$ cat config.mk
export PLATFORM = ihp-sg13g2
export DESIGN_NAME = simon_input_arbiter
export DESIGN_NICKNAME = d
export VERILOG_FILES = /design/src/rtl/simon_pkg.sv /design/src/rtl/simon_tick_gen.sv /design/src/rtl/simon_input_arbiter.sv
export SDC_FILE = /design/constraint.sdc
export NUM_CORES = 1
export LEC_CHECK = 0
export ABC_CLOCK_PERIOD_IN_PS = 1380
export BUFFER_PORTS_ARGS = -buffer_cell sg13g2_buf_2
export CAP_MARGIN = 10
export CORE_MARGIN = 24
export CORE_UTILIZATION = 40
export CTS_CLUSTER_SIZE = 5
export DETAILED_ROUTE_END_ITERATION = 16
export REMOVE_ABC_BUFFERS = 1
export SLEW_MARGIN = 20
export SYNTH_ARGS = -nofsm -noshare
export SYNTH_HDL_FRONTEND = slang
export SYNTH_SLANG_ARGS = --single-unit
$ cat constraint.sdc
create_clock -name clk -period 1.38 [get_ports clk]
set_input_delay 0.138 -clock clk [delete_from_list [all_inputs] [get_ports clk]]
set_output_delay 0.138 -clock clk [all_outputs]
set_load 0.03 [all_outputs]
$ cat src/rtl/simon_pkg.sv
// simon_pkg: color codes and input-arbiter state encoding shared with the game FSM
package simon_pkg;
  localparam logic [1:0] RED    = 2'b00;
  localparam logic [1:0] GREEN  = 2'b01;
  localparam logic [1:0] BLUE   = 2'b10;
  localparam logic [1:0] YELLOW = 2'b11;
  typedef enum logic [1:0] {
    IDLE    = 2'b00,
    SETTLE  = 2'b01,
    VALID   = 2'b10,
    RELEASE = 2'b11
  } arb_state_t;
endpackage

$ cat src/rtl/simon_tick_gen.sv
// simon_tick_gen: free-running divider producing a one-cycle tick every TICK_MAX clocks
module simon_tick_gen #(
  parameter int TICK_MAX = 50000
) (
  input  logic clk,
  input  logic reset,
  output logic tick
);
  localparam int TW = $clog2(TICK_MAX);
  logic [TW-1:0] cnt;
  assign tick = cnt == TW'(TICK_MAX - 1);
  always_ff @(posedge clk or posedge reset)
    if (reset) cnt <= '0;
    else cnt <= tick ? '0 : cnt + 1'b1;
endmodule

$ cat src/rtl/simon_input_arbiter.sv
// simon_input_arbiter: debounces the color buttons and hands one color code per press to the game FSM
module simon_input_arbiter
  import simon_pkg::*;
#(
  parameter int N_BTN     = 4,
  parameter int CODE_BITS = 2,
  parameter int TICK_MAX  = 50000,
  parameter int DEB_TICKS = 20
) (
  input  logic                 clk,
  input  logic                 reset,
  input  logic [N_BTN-1:0]     btn,
  input  logic                 enable,
  input  logic                 code_ready,
  output logic [CODE_BITS-1:0] code,
  output logic                 code_valid,
  output logic                 conflict,
  output logic                 busy
);
  localparam int CW = $clog2(DEB_TICKS + 1);
  localparam int PW = $clog2(N_BTN + 1);
  arb_state_t state, state_n;
  logic [N_BTN-1:0] s1, bs, cand, cand_n;
  logic [CW-1:0] cnt, cnt_n;
  logic [CODE_BITS-1:0] code_n, idx;
  logic [PW-1:0] pop;
  logic tick, conflict_n, single, multi;
  simon_tick_gen #(.TICK_MAX(TICK_MAX)) u_tick (.clk(clk), .reset(reset), .tick(tick));
  always_comb begin
    pop = '0;
    idx = '0;
    for (int i = 0; i < N_BTN; i++) begin
      pop = pop + PW'(bs[i]);
      if (cand[i]) idx = CODE_BITS'(i);
    end
  end
  assign single     = pop == PW'(1);
  assign multi      = pop > PW'(1);
  assign code_valid = state == VALID;
  assign busy       = state != IDLE;
  always_comb begin
    state_n    = state;
    cand_n     = cand;
    cnt_n      = cnt;
    code_n     = code;
    conflict_n = 1'b0;
    case (state)
      IDLE:
        if (enable && multi) begin
          conflict_n = 1'b1;
          cnt_n      = '0;
          state_n    = RELEASE;
        end else if (enable && single) begin
          cand_n  = bs;
          cnt_n   = '0;
          state_n = SETTLE;
        end
      SETTLE:
        if (multi) begin
          conflict_n = 1'b1;
          cnt_n      = '0;
          state_n    = RELEASE;
        end else if (bs != cand || !enable) state_n = IDLE;
        else if (tick) begin
          cnt_n = cnt + 1'b1;
          if (cnt_n == CW'(DEB_TICKS)) begin
            code_n  = idx;
            state_n = VALID;
          end
        end
      VALID:
        if (code_ready) begin
          cnt_n   = '0;
          state_n = RELEASE;
        end
      default:
        if (|bs) cnt_n = '0;
        else if (tick) begin
          cnt_n = cnt + 1'b1;
          if (cnt_n == CW'(DEB_TICKS)) state_n = IDLE;
        end
    endcase
  end
  always_ff @(posedge clk or posedge reset)
    if (reset) begin
      s1       <= '0;
      bs       <= '0;
      state    <= IDLE;
      cand     <= '0;
      cnt      <= '0;
      code     <= '0;
      conflict <= 1'b0;
    end else begin
      s1       <= btn;
      bs       <= s1;
      state    <= state_n;
      cand     <= cand_n;
      cnt      <= cnt_n;
      code     <= code_n;
      conflict <= conflict_n;
    end
endmodule

Word level (Yosys, flattened, before mapping)
Cells that the tools add are included.
{"block": "classes", "n_reduce_logical": 13, "add_sub_neg": 5, "magnitude_cmp": 1, "eq_ne": 12, "muxes": 26, "n_bitwise": 3}
{"op": "5-bit two-way mux", "count": 7}
{"op": "2-bit two-way mux", "count": 12}
{"op": "16-bit by 1-bit adder with 16-bit output, second input constant", "count": 1}
{"op": "16-bit == test, second input constant", "count": 1}
{"op": "16-bit two-way mux", "count": 1}
{"op": "5-bit case mux with 3 select lines", "count": 1}
{"op": "4-bit nonzero test", "count": 2}
{"op": "7-bit AND reduction", "count": 1}
{"op": "3-bit inequality test, second input constant", "count": 2}
{"op": "2-bit case mux with 3 select lines", "count": 1}
{"op": "3-bit AND reduction", "count": 2}
{"op": "5-bit by 1-bit adder with 5-bit output, second input constant", "count": 1}
{"op": "5-bit == test, second input constant", "count": 1}
{"op": "5-bit AND reduction", "count": 1}
{"op": "4-bit by 2-bit inequality test with 1-bit output, second input constant", "count": 1}
{"op": "4-bit by 3-bit inequality test with 1-bit output, second input constant", "count": 1}
{"op": "4-bit inequality test", "count": 1}
{"op": "4-bit inequality test, second input constant", "count": 1}
{"op": "4-bit OR reduction", "count": 1}
{"op": "2-bit by 1-bit adder with 3-bit output", "count": 1}
{"op": "3-bit by 1-bit adder with 3-bit output", "count": 1}
{"op": "3-bit by 1-bit == test with 1-bit output, second input constant", "count": 1}
{"op": "3-bit by 1-bit greater-than comparator with 1-bit output, second input constant", "count": 1}
{"op": "1-bit two-way mux", "count": 3}
{"op": "other kinds (11)", "count": 14}
{"block": "word_totals", "ff_bits": 38, "in_bits": 8, "word_cells": 68, "output_inout_bits": 5}

Depth between registers and ports, before layout
Gate-level depths: netlist of run 1.
{"block": "depth", "ltp_word": 8, "depth_mapped": 7, "depth_no_buf": 5}

Cells and area by module
From an unflattened synthesis of run 1, not the netlist that was laid out.
{"block": "unflattened", "cells_unflattened": 192, "area_unflattened_um2": 3519.9}
{"mod": "simon_input_arbiter", "cells_per_inst": 123, "n_inst": 1, "seq_area_each_um2": 1077.8, "area_each_um2": 2157.2}
{"mod": "simon_tick_gen", "cells_per_inst": 69, "n_inst": 1, "seq_area_each_um2": 783.8, "area_each_um2": 1362.6}

Least setup slack after synthesis of run 1
No wires, ideal clock.
{"block": "synth_path", "path_type": "register -> register", "start": "register u_tick.cnt[0]", "end": "register state[1]", "arrival_ps": 1239, "synth_period_minus_slack_ps": 1357, "setup_time_ps": 118, "stages_incl_launch_ff": 6, "required_time_ps": 1262, "path_buffers": 0, "slack_ps": 23, "cell_sequence": "dfrbpq_1 > nand4_1 > nor4_2 > nand3_1 > a221oi_1 > mux2_1"}
{"block": "synth_via", "elab_chain_cells": 3, "word_cells_on_any_way": 4, "classes_between": "eq/ne (2); reduce/logical (2)"}
{"item": "start: declaration", "line": "simon_tick_gen.sv:10", "rtl": "logic [TW-1:0] cnt;"}
{"item": "start signal: assignment", "line": "simon_tick_gen.sv:14", "rtl": "else cnt <= tick ? '0 : cnt + 1'b1;"}
{"item": "16-bit == test (*)", "line": "simon_tick_gen.sv:11", "rtl": "assign tick = cnt == TW'(TICK_MAX - 1);"}
{"item": "4-bit by 3-bit inequality test with 1-bit output (no source line) / 4-bit nonzero test (equally long branches)"}
{"item": "7-bit AND reduction (no source line) (*)"}
{"item": "end signal: assignment", "line": "simon_input_arbiter.sv:96", "rtl": "state <= state_n;"}
{"item": "end: declaration", "line": "simon_input_arbiter.sv:22", "rtl": "arb_state_t state, state_n;"}
Every way passes the cells marked *; elsewhere a longest branch is shown, timed or not.
A chain may end at the register's enable or synchronous reset.

Final worst setup path of run 1
{"block": "layout_path", "start": "register bs[1]", "end": "register state[0]"}
{"block": "layout_via", "elab_chain_cells": 7, "word_cells_on_any_way": 19, "classes_between": "add/sub (3); order compare (1); eq/ne (6); mux (4); reduce/logical (5)"}
{"item": "start: declaration", "line": "simon_input_arbiter.sv:23", "rtl": "logic [N_BTN-1:0] s1, bs, cand, cand_n;"}
{"item": "start signal: assignment", "line": "simon_input_arbiter.sv:87", "rtl": "bs <= '0;"}
{"item": "start signal: assignment", "line": "simon_input_arbiter.sv:95", "rtl": "bs <= s1;"}
{"item": "1-bit by 1-bit adder with 2-bit output", "line": "simon_input_arbiter.sv:33", "rtl": "pop = pop + PW'(bs[i]);"}
{"item": "2-bit by 1-bit adder with 3-bit output", "line": "simon_input_arbiter.sv:33"}
{"item": "3-bit by 1-bit adder with 3-bit output", "line": "simon_input_arbiter.sv:33"}
{"item": "3-bit by 1-bit greater-than comparator with 1-bit output / 3-bit by 1-bit == test with 1-bit output (equally long branches)", "line": "simon_input_arbiter.sv:38, simon_input_arbiter.sv:37"}
{"item": "1-bit logical AND (on tied branches)", "line": "simon_input_arbiter.sv:49, simon_input_arbiter.sv:53"}
{"item": "3-bit inequality test (no source line) / 2-bit two-way mux (equally long branches)"}
{"item": "7-bit AND reduction (no source line) / 2-bit case mux with 3 select lines (equally long branches)"}
Several ways; a longest one is shown, not always the timed one.

==> impl_metrics.ini, run 1 <==
[outcome]
status = complete, no violations

[hold_path]
hold_end = bs[2]
hold_depth = 0
hp-class = flop to flop
hp-start = s1[2]

[power_and_ir_drop]
switching_share = 0.155
powerDensity_mw_per_mm2 = 534
p_clk_frac = 0.227
power_frac_comb = 0.058
power_switching_mw = 0.328
p_int_mw = 1.78
max-vdd-ir-drop_v = 0.00367
power_leakage_nw = 295
seqPwrFrac = 0.715

[timing]
max_freq_mhz = 778
holdWs_ns = 0.196
setup_viol_count_final = 0
clock_skew_ns = 0.00786
max-slew-margin-rel = 0.876
max_slew.worst_pin.slew_ns = 0.310
drv_fanout = 0
hold_viol = 0
rsz0062_at_grt = no
slew_violations = 0
finalSetupTns_ns = 0
period_needed_ns = 1.29
fin_crit_sh = 0.931

[clock_tree]
clkSinkCount = 38
cts_max_path_buffers = 2
root_buffer = buf_4
htree_num_levels = 3
clk_pin_slew_ns = 0.05
cts_tree = done
clk-insertion-delay-late_ns = 0.23
cts_buffers = 9

[routing]
drtAntennaViolNets = 0
first_iter_violations = 90
finalWirelength_mm = 5.39
routed_via_density = 6.07
num_vias = 1494
drc = 0
dr.pass1.iters = 4
avgRoutedWirePerCell_um = 21.9

[final_layout]
nets = 254
final_common_cell = dfrbpq_1
final_cell_mix = 38 x dfrbpq_1, 18 x buf_1, 17 x inv_1, 17 x nand2_1, 17 x o21ai_1
syn2layout_area_growth_pct = 13.0
instances_no_fill = 246
final_layout_size_suffix_gt1_frac = 0.122
diodes = 0

[synth]
yosys.area.top_type = dfrbpq_1
synth_top_area_frac = 0.532
synth_area_leaders = dfrbpq_1 53%, xnor2_1 6.2%, o21ai_1 4.4%, nand2_1 3.5%, nor2_1 3.3%
ys.flop_type = dfrbpq_1
ys_seq_elements = 38
syn_area_mm2 = 0.00350
yosysWarnings = 1
postSynthAreaPerCell_um2 = 17.2
synth_cells = 203
synthDistinctLibCells = 27
yosysSeqAreaShare = 0.532

[worst_setup_path]
timing.rr.start = bs[1]
start_kind = flop
r2r_end = state[0]
reg2reg_depth = 5
critPathMaxStageDelay_ns = 0.29
cp_cell_sequence = nor3_1 > a221oi_1 > nor4_1 > a21oi_2 > a21o_1
cp_num_buf_inv = 0
cp_max_fo = 8
cp.arrival_ns = 1.40
slowest_stage = nor4_1
crit_required_ns = 1.50
worst-setup-path-type = flop to flop
r2r_slack_ns = 0.09
cp-end-kind = flop
cp_top_family = simple AND/OR/NAND/NOR gates

[global_route]
first_global_vias = 1584
grt_overflow = 0
grt_pass1_wl_mm = 9.27
grt_usage = 0.0421
antenna_found_initial = 0
grt_max_degree = 9

[floorplan]
initial_core_util = 0.414
die-width_um = 142
tap_cells = 0
floorplan.rows = 24
ios = 13
core-area_mm2 = 0.00845
fp.dieArea_mm2 = 0.0200
die_h_um = 142

[place]
io_buffers = 12
place_hpwl_mm = 4.04
routabilityCongestion = 0.477
dpl.cell_count = 228

[run]
cap_violations = 0
per-layer routing:
metal	GRT usage	wire, um
Metal2	0.107	2900
Metal5	0	0
Metal4	0	36
Metal3	0.0659	2440
cell usage after synthesis, types with 6 or more instances:
master	instances
nor2_1	16
nand3_1	12
xnor2_1	15
a21oi_1	6
nand2_1	17
xor2_1	6
inv_1	15
o21ai_1	17
dfrbpq_1	38
buf_1	6
nand4_1	8
worst max-delay path by stage:
| stage | end | from | slack [ns] | cells after the start |
|---|---|---|---|---|
| finish | state[0] | bs[1] | 0.09 | 5 |
| global route | cnt[4] | bs[0] | 0.004 | 5 |
| CTS | state[0] | u_tick.cnt[0] | 0.06 | 5 |
| detailed placement | cnt[2] | bs[0] | 0.08 | 6 |
| global placement | cnt[2] | bs[0] | 0.08 | 6 |
| floorplan | state[1] | u_tick.cnt[0] | 0.02 | 5 |
registers in the layout, summed over array words and instances, names as in the netlist:
signal and count:
code 2, bs 4, state 2, cand 4, s1 4, u_tick.cnt 16, conflict 1, cnt 5
cells by family after synthesis:
logic type,count (synthesis),share of synthesized area
and+or+nand+nor,86,0.232
DFF,38,0.532
AOI/OAI and AO/OA,36,0.107
xor gates and xnor gates,21,0.0871
buffers and inverters,21,0.0358
muxes,1,0.00519
stage by stage:
stage	worst slack [ns]	total power, mW	cell area [um^2]	utilization
global placement	0.0782	1.64	3710	0.439
global route	0.00381	2.19	3950	0.468
detailed placement	0.0804	1.64	3710	0.439
CTS	0.0586	2.13	3910	0.463
finish	0.0950	2.11	3950	0.468
floorplan	0.0230	1.60	3450	-
layout make-up:
cell class,count,area [um^2]
multi-input combinational,144,1520
clock inverter,2,10.9
timing repair buffer,38,347
fill,513,4490
clock buffer,9,131
inverter,15,81.6
sequential,38,1860
power by group through the flow:
| stage | sequential [mW] | clock (mW) | combinational, mW |
|---|---|---|---|
| after global placement | 1.52 | 0 | 0.116 |
| after global routing | 1.51 | 0.542 | 0.140 |
| final | 1.51 | 0.479 | 0.123 |
| after detailed placement | 1.52 | 0 | 0.116 |
| after floorplan | 1.53 | 0 | 0.0702 |
| after CTS | 1.51 | 0.496 | 0.123 |
worst register-to-register path: cells and delay by family (launching register included):
| family | cells | stage delay (ns) |
|---|---|---|
| flip-flops | 1 | 0.26 |
| AND/OR/NAND/NOR | 2 | 0.50 |
| AO/OA/AOI/OAI | 3 | 0.43 |
timing repair:
action                                 in CTS  in global routing
setup endpoints to repair                   0                  9
setup buffers                               0                  3
hold buffers                                4                  0
endpoints found under the hold margin       4                  0
gates resized for setup                     0                  1
(Power assumes the default switching activity.)
==> run 2, diff against run 1 <==
ABC_CLOCK_PERIOD_IN_PS = 1500   (was 1380)
clock period = 1.5 ns   (was 1.38 ns; I/O delays follow)
==> run 2 against run 1 <==
Effect of this change:
- flip-flop and latch count unchanged
- combinational power decreased by 9.8%
- highest routed layer unchanged
- count of clock-buffer cells in the layout unchanged
- largest cell class unchanged
- final cell count decreased by 3.3%
- sequential share of layout area increased by 0.95 points
- maximum frequency decreased by 3.1%
- critical path depth unchanged
- worst hold slack got worse by 0.046 ns
==> impl_metrics.ini, run 2 (synthesized netlist as in run 1, its figures left out) <==
[outcome]
status = complete, no violations

[final_layout]
syn2layout_area_growth_pct = 10.8
reg.largest.list = u_tick.cnt x16, cnt x5
diodes = 0
top_register = u_tick.cnt
final_cell_mix = 38 x dfrbpq_1, 17 x inv_1, 17 x nand2_1, 17 x o21ai_1, 16 x nor2_1
nets = 246
fillers = 510
largest_register_ffs = 16
final_layout_size_suffix_gt1_frac = 0.113
final_common_cell = dfrbpq_1

[timing]
max-slew-margin-rel = 0.889
hold_viol = 0
finalSetupTns_ns = 0
drv_fanout = 0
rsz0062_at_grt = no
slew_violations = 0
fin_crit_sh = 0.884
max_freq_mhz = 754
max_slew.worst_pin.slew_ns = 0.278
setup_viol_count_final = 0
period_needed_ns = 1.33
clock_skew_ns = 0.00671

[power_and_ir_drop]
power_leakage_nw = 301
p_clk_frac = 0.228
p_int_mw = 1.64
powerDensity_mw_per_mm2 = 501
seqPwrFrac = 0.714
max-vdd-ir-drop_v = 0.00347
power_frac_comb = 0.057
total_power_mw = 1.94
switching_share = 0.157
power_switching_mw = 0.304

[place]
place_hpwl_mm = 4.09
routabilityCongestion = 0.476
io_buffers = 12

[floorplan]
die_h_um = 142
fp.dieArea_mm2 = 0.0200
core-area_mm2 = 0.00845
floorplan.rows = 24
initial_core_util = 0.414
tap_cells = 0
ios = 13
die-width_um = 142

[routing]
drc = 0
first_iter_violations = 64
dr.pass1.iters = 4
routed_via_density = 6.22
avgRoutedWirePerCell_um = 22.7
finalWirelength_mm = 5.40
num_vias = 1480
drtAntennaViolNets = 0

[global_route]
grt_max_degree = 9
grt_overflow = 0
antenna_found_initial = 0
grt_usage = 0.0414
grt_pass1_wl_mm = 9.05
first_global_vias = 1523

[worst_setup_path]
start_kind = flop
cp.arrival_ns = 1.43
cp-end-kind = flop
worst-setup-path-type = flop to flop
cp_max_fo = 5
crit_required_ns = 1.60

[hold_path]
hp-class = input port to async pin

[clock_tree]
clkSinkCount = 38
cts_tree = done
clk_pin_slew_ns = 0.04
root_buffer = buf_4
cts_setup_buffers = 0
cts-resized-gates = 0
clk-insertion-delay-late_ns = 0.22
cts_max_path_buffers = 2
cts_buffers = 9
htree_num_levels = 3
cts_hold_buffers = 0

[run]
cap_violations = 0
run 2: cell types whose count changed in the layout (fill, tap and decap cells not counted), sizes merged:
cell	change
buf	-8
run 2: path summary, 6_finish.rpt:
kind                          startpoint              to  slack (ns)  cells past startpoint
setup / recovery           u_tick.cnt[0]        state[1]        0.17                      5
hold / removal                     reset           s1[0]        0.15                      2
setup reg to reg           u_tick.cnt[0]        state[1]        0.17                      5
hold reg to reg                    s1[0]           bs[0]        0.20                      0
max in group asynchronous          reset  u_tick.cnt[13]        0.89                      4
min in group clk                   s1[0]           bs[0]        0.20                      0
run 2: routing by layer:
layer / share of wire / wire (um) / global-route usage
Metal5: 0 / 0 / 0
Metal3: 0.46 / 2500 / 0.0677
Metal4: 0.0033 / 18 / 0
Metal2: 0.53 / 2880 / 0.102
run 2: cell type report:
cell class / count / area [um^2] / share of cell area
timing repair buffer: 30 / 279 / 0.0721
clock buffer: 9 / 131 / 0.0337
sequential: 38 / 1860 / 0.480
clock inverter: 2 / 10.9 / 0.00281
inverter: 15 / 81.6 / 0.0211
multi-input combinational: 144 / 1510 / 0.390
run 2: worst max-delay path, cell delays in order (launching register included):
cell,delay (ns)
dfrbpq_1,0.23
nand4_1,0.17
nor4_2,0.19
nand3_1,0.27
a221oi_1,0.23
mux2_1,0.13
run 2: through the flow:
stage / instances / utilization / hold WS (ns) / setup WS, ns / area [um^2]
2_1_floorplan: 197 / - / 0.182 / 0.143 / 3450
3_3_place_gp: 223 / 0.434 / 0.185 / 0.243 / 3670
3_5_place_dp: 223 / 0.434 / 0.184 / 0.186 / 3670
4_1_cts: 234 / 0.451 / 0.00585 / 0.172 / 3810
5_1_grt: 238 / 0.459 / 0.122 / 0.0307 / 3880
6_report: 238 / 0.459 / 0.150 / 0.173 / 3880
run 2: power groups by stage:
stage	logic (mW)	registers, mW	clock network (mW)
after floorplan	0.0646	1.40	0
after global placement	0.104	1.40	0
after detailed placement	0.105	1.40	0
after CTS	0.105	1.39	0.460
after global routing	0.125	1.39	0.505
final	0.111	1.39	0.444
==> run 3, diff against run 2 <==
MAX_ROUTING_LAYER = Metal4   (was unset)
==> run 3 against run 2 <==
Effect of this change:
- non-clock buffer count unchanged
- register-to-register slack about the same
- setup slack improved by 0.0069 ns
- count of clock-buffer cells in the layout unchanged
- largest cell class unchanged
- largest power group unchanged
- highest routed layer unchanged
==> impl_metrics.ini, run 3 (synthesized netlist as in run 1, its figures left out) <==
[worst_setup_path]
cp-end-kind = flop
cp.arrival_ns = 1.41
critPathMaxStageDelay_ns = 0.26
cp_num_buf_inv = 1
reg2reg_depth = 6
cp_top_family = simple AND/OR/NAND/NOR gates
slowest_stage = o21ai_1
worst-setup-path-type = flop to flop
cp_max_fo = 6
crit_required_ns = 1.59
crit_start = bs[0]
r2r_end = cnt[1]
r2r_slack_ns = 0.18
start_kind = flop
timing.rr.start = bs[0]
cp_cell_sequence = buf_1 > nor4_1 > o21ai_1 > nand4_1 > or3_1 > a22oi_1

[clock_tree]
root_buffer = buf_4
clkSinkCount = 38
cts_buffers = 9
cts-resized-gates = 0
htree_num_levels = 3
cts_tree = done
clk_pin_slew_ns = 0.04
clk-insertion-delay-late_ns = 0.22
cts_max_path_buffers = 2

[routing]
first_iter_violations = 81
routed_via_density = 6.29
drc = 0
finalWirelength_mm = 5.37
num_vias = 1498
drtAntennaViolNets = 0
dr.pass1.iters = 4
avgRoutedWirePerCell_um = 22.6

[floorplan]
initial_core_util = 0.414
ios = 13
tap_cells = 0
die_h_um = 142
fp.dieArea_mm2 = 0.0200
core-area_mm2 = 0.00845
floorplan.rows = 24
die-width_um = 142

[final_layout]
final_area_mm2 = 0.00388
top_register = u_tick.cnt
largest_register_ffs = 16
final_common_cell = dfrbpq_1
nets = 246
final_cell_mix = 38 x dfrbpq_1, 17 x inv_1, 17 x nand2_1, 17 x o21ai_1, 16 x nor2_1
final_layout_size_suffix_gt1_frac = 0.113
diodes = 0
reg.largest.list = u_tick.cnt x16, cnt x5
fillers = 510
syn2layout_area_growth_pct = 10.8

[hold_path]
hp-class = input port to async pin

[global_route]
antenna_found_initial = 0
first_global_vias = 1532
grtUsagemetal4 = 0
grt_overflow = 0
metal2_usage = 0.100
grt_usage = 0.0572
grt_pass1_wl_mm = 9.03
busiest_layer = Metal2
grt_max_degree = 9
grt_use_metal3 = 0.0682

[timing]
rsz0062_at_grt = no
max_freq_mhz = 758
drv_fanout = 0
setup_viol_count_final = 0
hold_viol = 0
max-slew-margin-rel = 0.891
finalSetupTns_ns = 0
period_needed_ns = 1.32
slew_violations = 0
max_slew.worst_pin.slew_ns = 0.274
clock_skew_ns = 0.00688
fin_crit_sh = 0.880

[power_and_ir_drop]
max-vdd-ir-drop_v = 0.00348
power_leakage_nw = 301
powerDensity_mw_per_mm2 = 501
total_power_mw = 1.94

[place]
io_buffers = 12
routabilityCongestion = 0.585
place_hpwl_mm = 4.09
place_area_mm2 = 0.00367

[outcome]
status = complete, no violations

[run]
cap_violations = 0
run 3: timing repair:
| item | CTS | global route |
|---|---|---|
| hold buffers | 0 | 4 |
| setup buffers | 0 | 0 |
| endpoints found under the hold margin | 0 | 4 |
run 3: power breakdown:
| part | internal (mW) | switching [mW] |
|---|---|---|
| sequential | 1.37 | 0.0177 |
| clock | 0.224 | 0.220 |
| combinational | 0.0447 | 0.0670 |
| total | 1.64 | 0.305 |
run 3: stage by stage:
| stage | hold slack, ns | util | cells | setup slack (ns) |
|---|---|---|---|---|
| after CTS | 0.00585 | 0.451 | 234 | 0.172 |
| after detailed placement | 0.184 | 0.434 | 223 | 0.186 |
| after global placement | 0.185 | 0.434 | 223 | 0.243 |
| after global routing | 0.122 | 0.459 | 238 | 0.0304 |
| final | 0.150 | 0.459 | 238 | 0.180 |
| after floorplan | 0.182 | - | 197 | 0.143 |
run 3: worst max path at each step:
stage                     depth (start not counted)  endpoint
after floorplan                                   5  state[1]
after global placement                            5  state[0]
after detailed placement                          5  state[1]
after CTS                                         5  state[1]
after global routing                              6    cnt[1]
final                                             6    cnt[1]
run 3: worst register-to-register path: stages, from the launching register on:
cell      delay [ns]
dfrbpq_1        0.24
buf_1           0.15
nor4_1          0.09
o21ai_1         0.26
nand4_1         0.20
or3_1           0.17
a22oi_1         0.08
run 3: area by class of cell:
class                           count  area (um^2)  area share
Sequential cell                    38         1860       0.480
Inverter                           15         81.6      0.0211
Timing Repair Buffer               30          279      0.0721
Multi-Input combinational cell    144         1510       0.390
Clock buffer                        9          131      0.0337
Clock inverter                      2         10.9     0.00281
run 3: routing by layer:
layer / vias to the layer above / wire length, um
Metal2: 676 / 2800
Metal5: - / 0
Metal3: 13 / 2510
Metal1: 809 / -
Metal4: 0 / 63
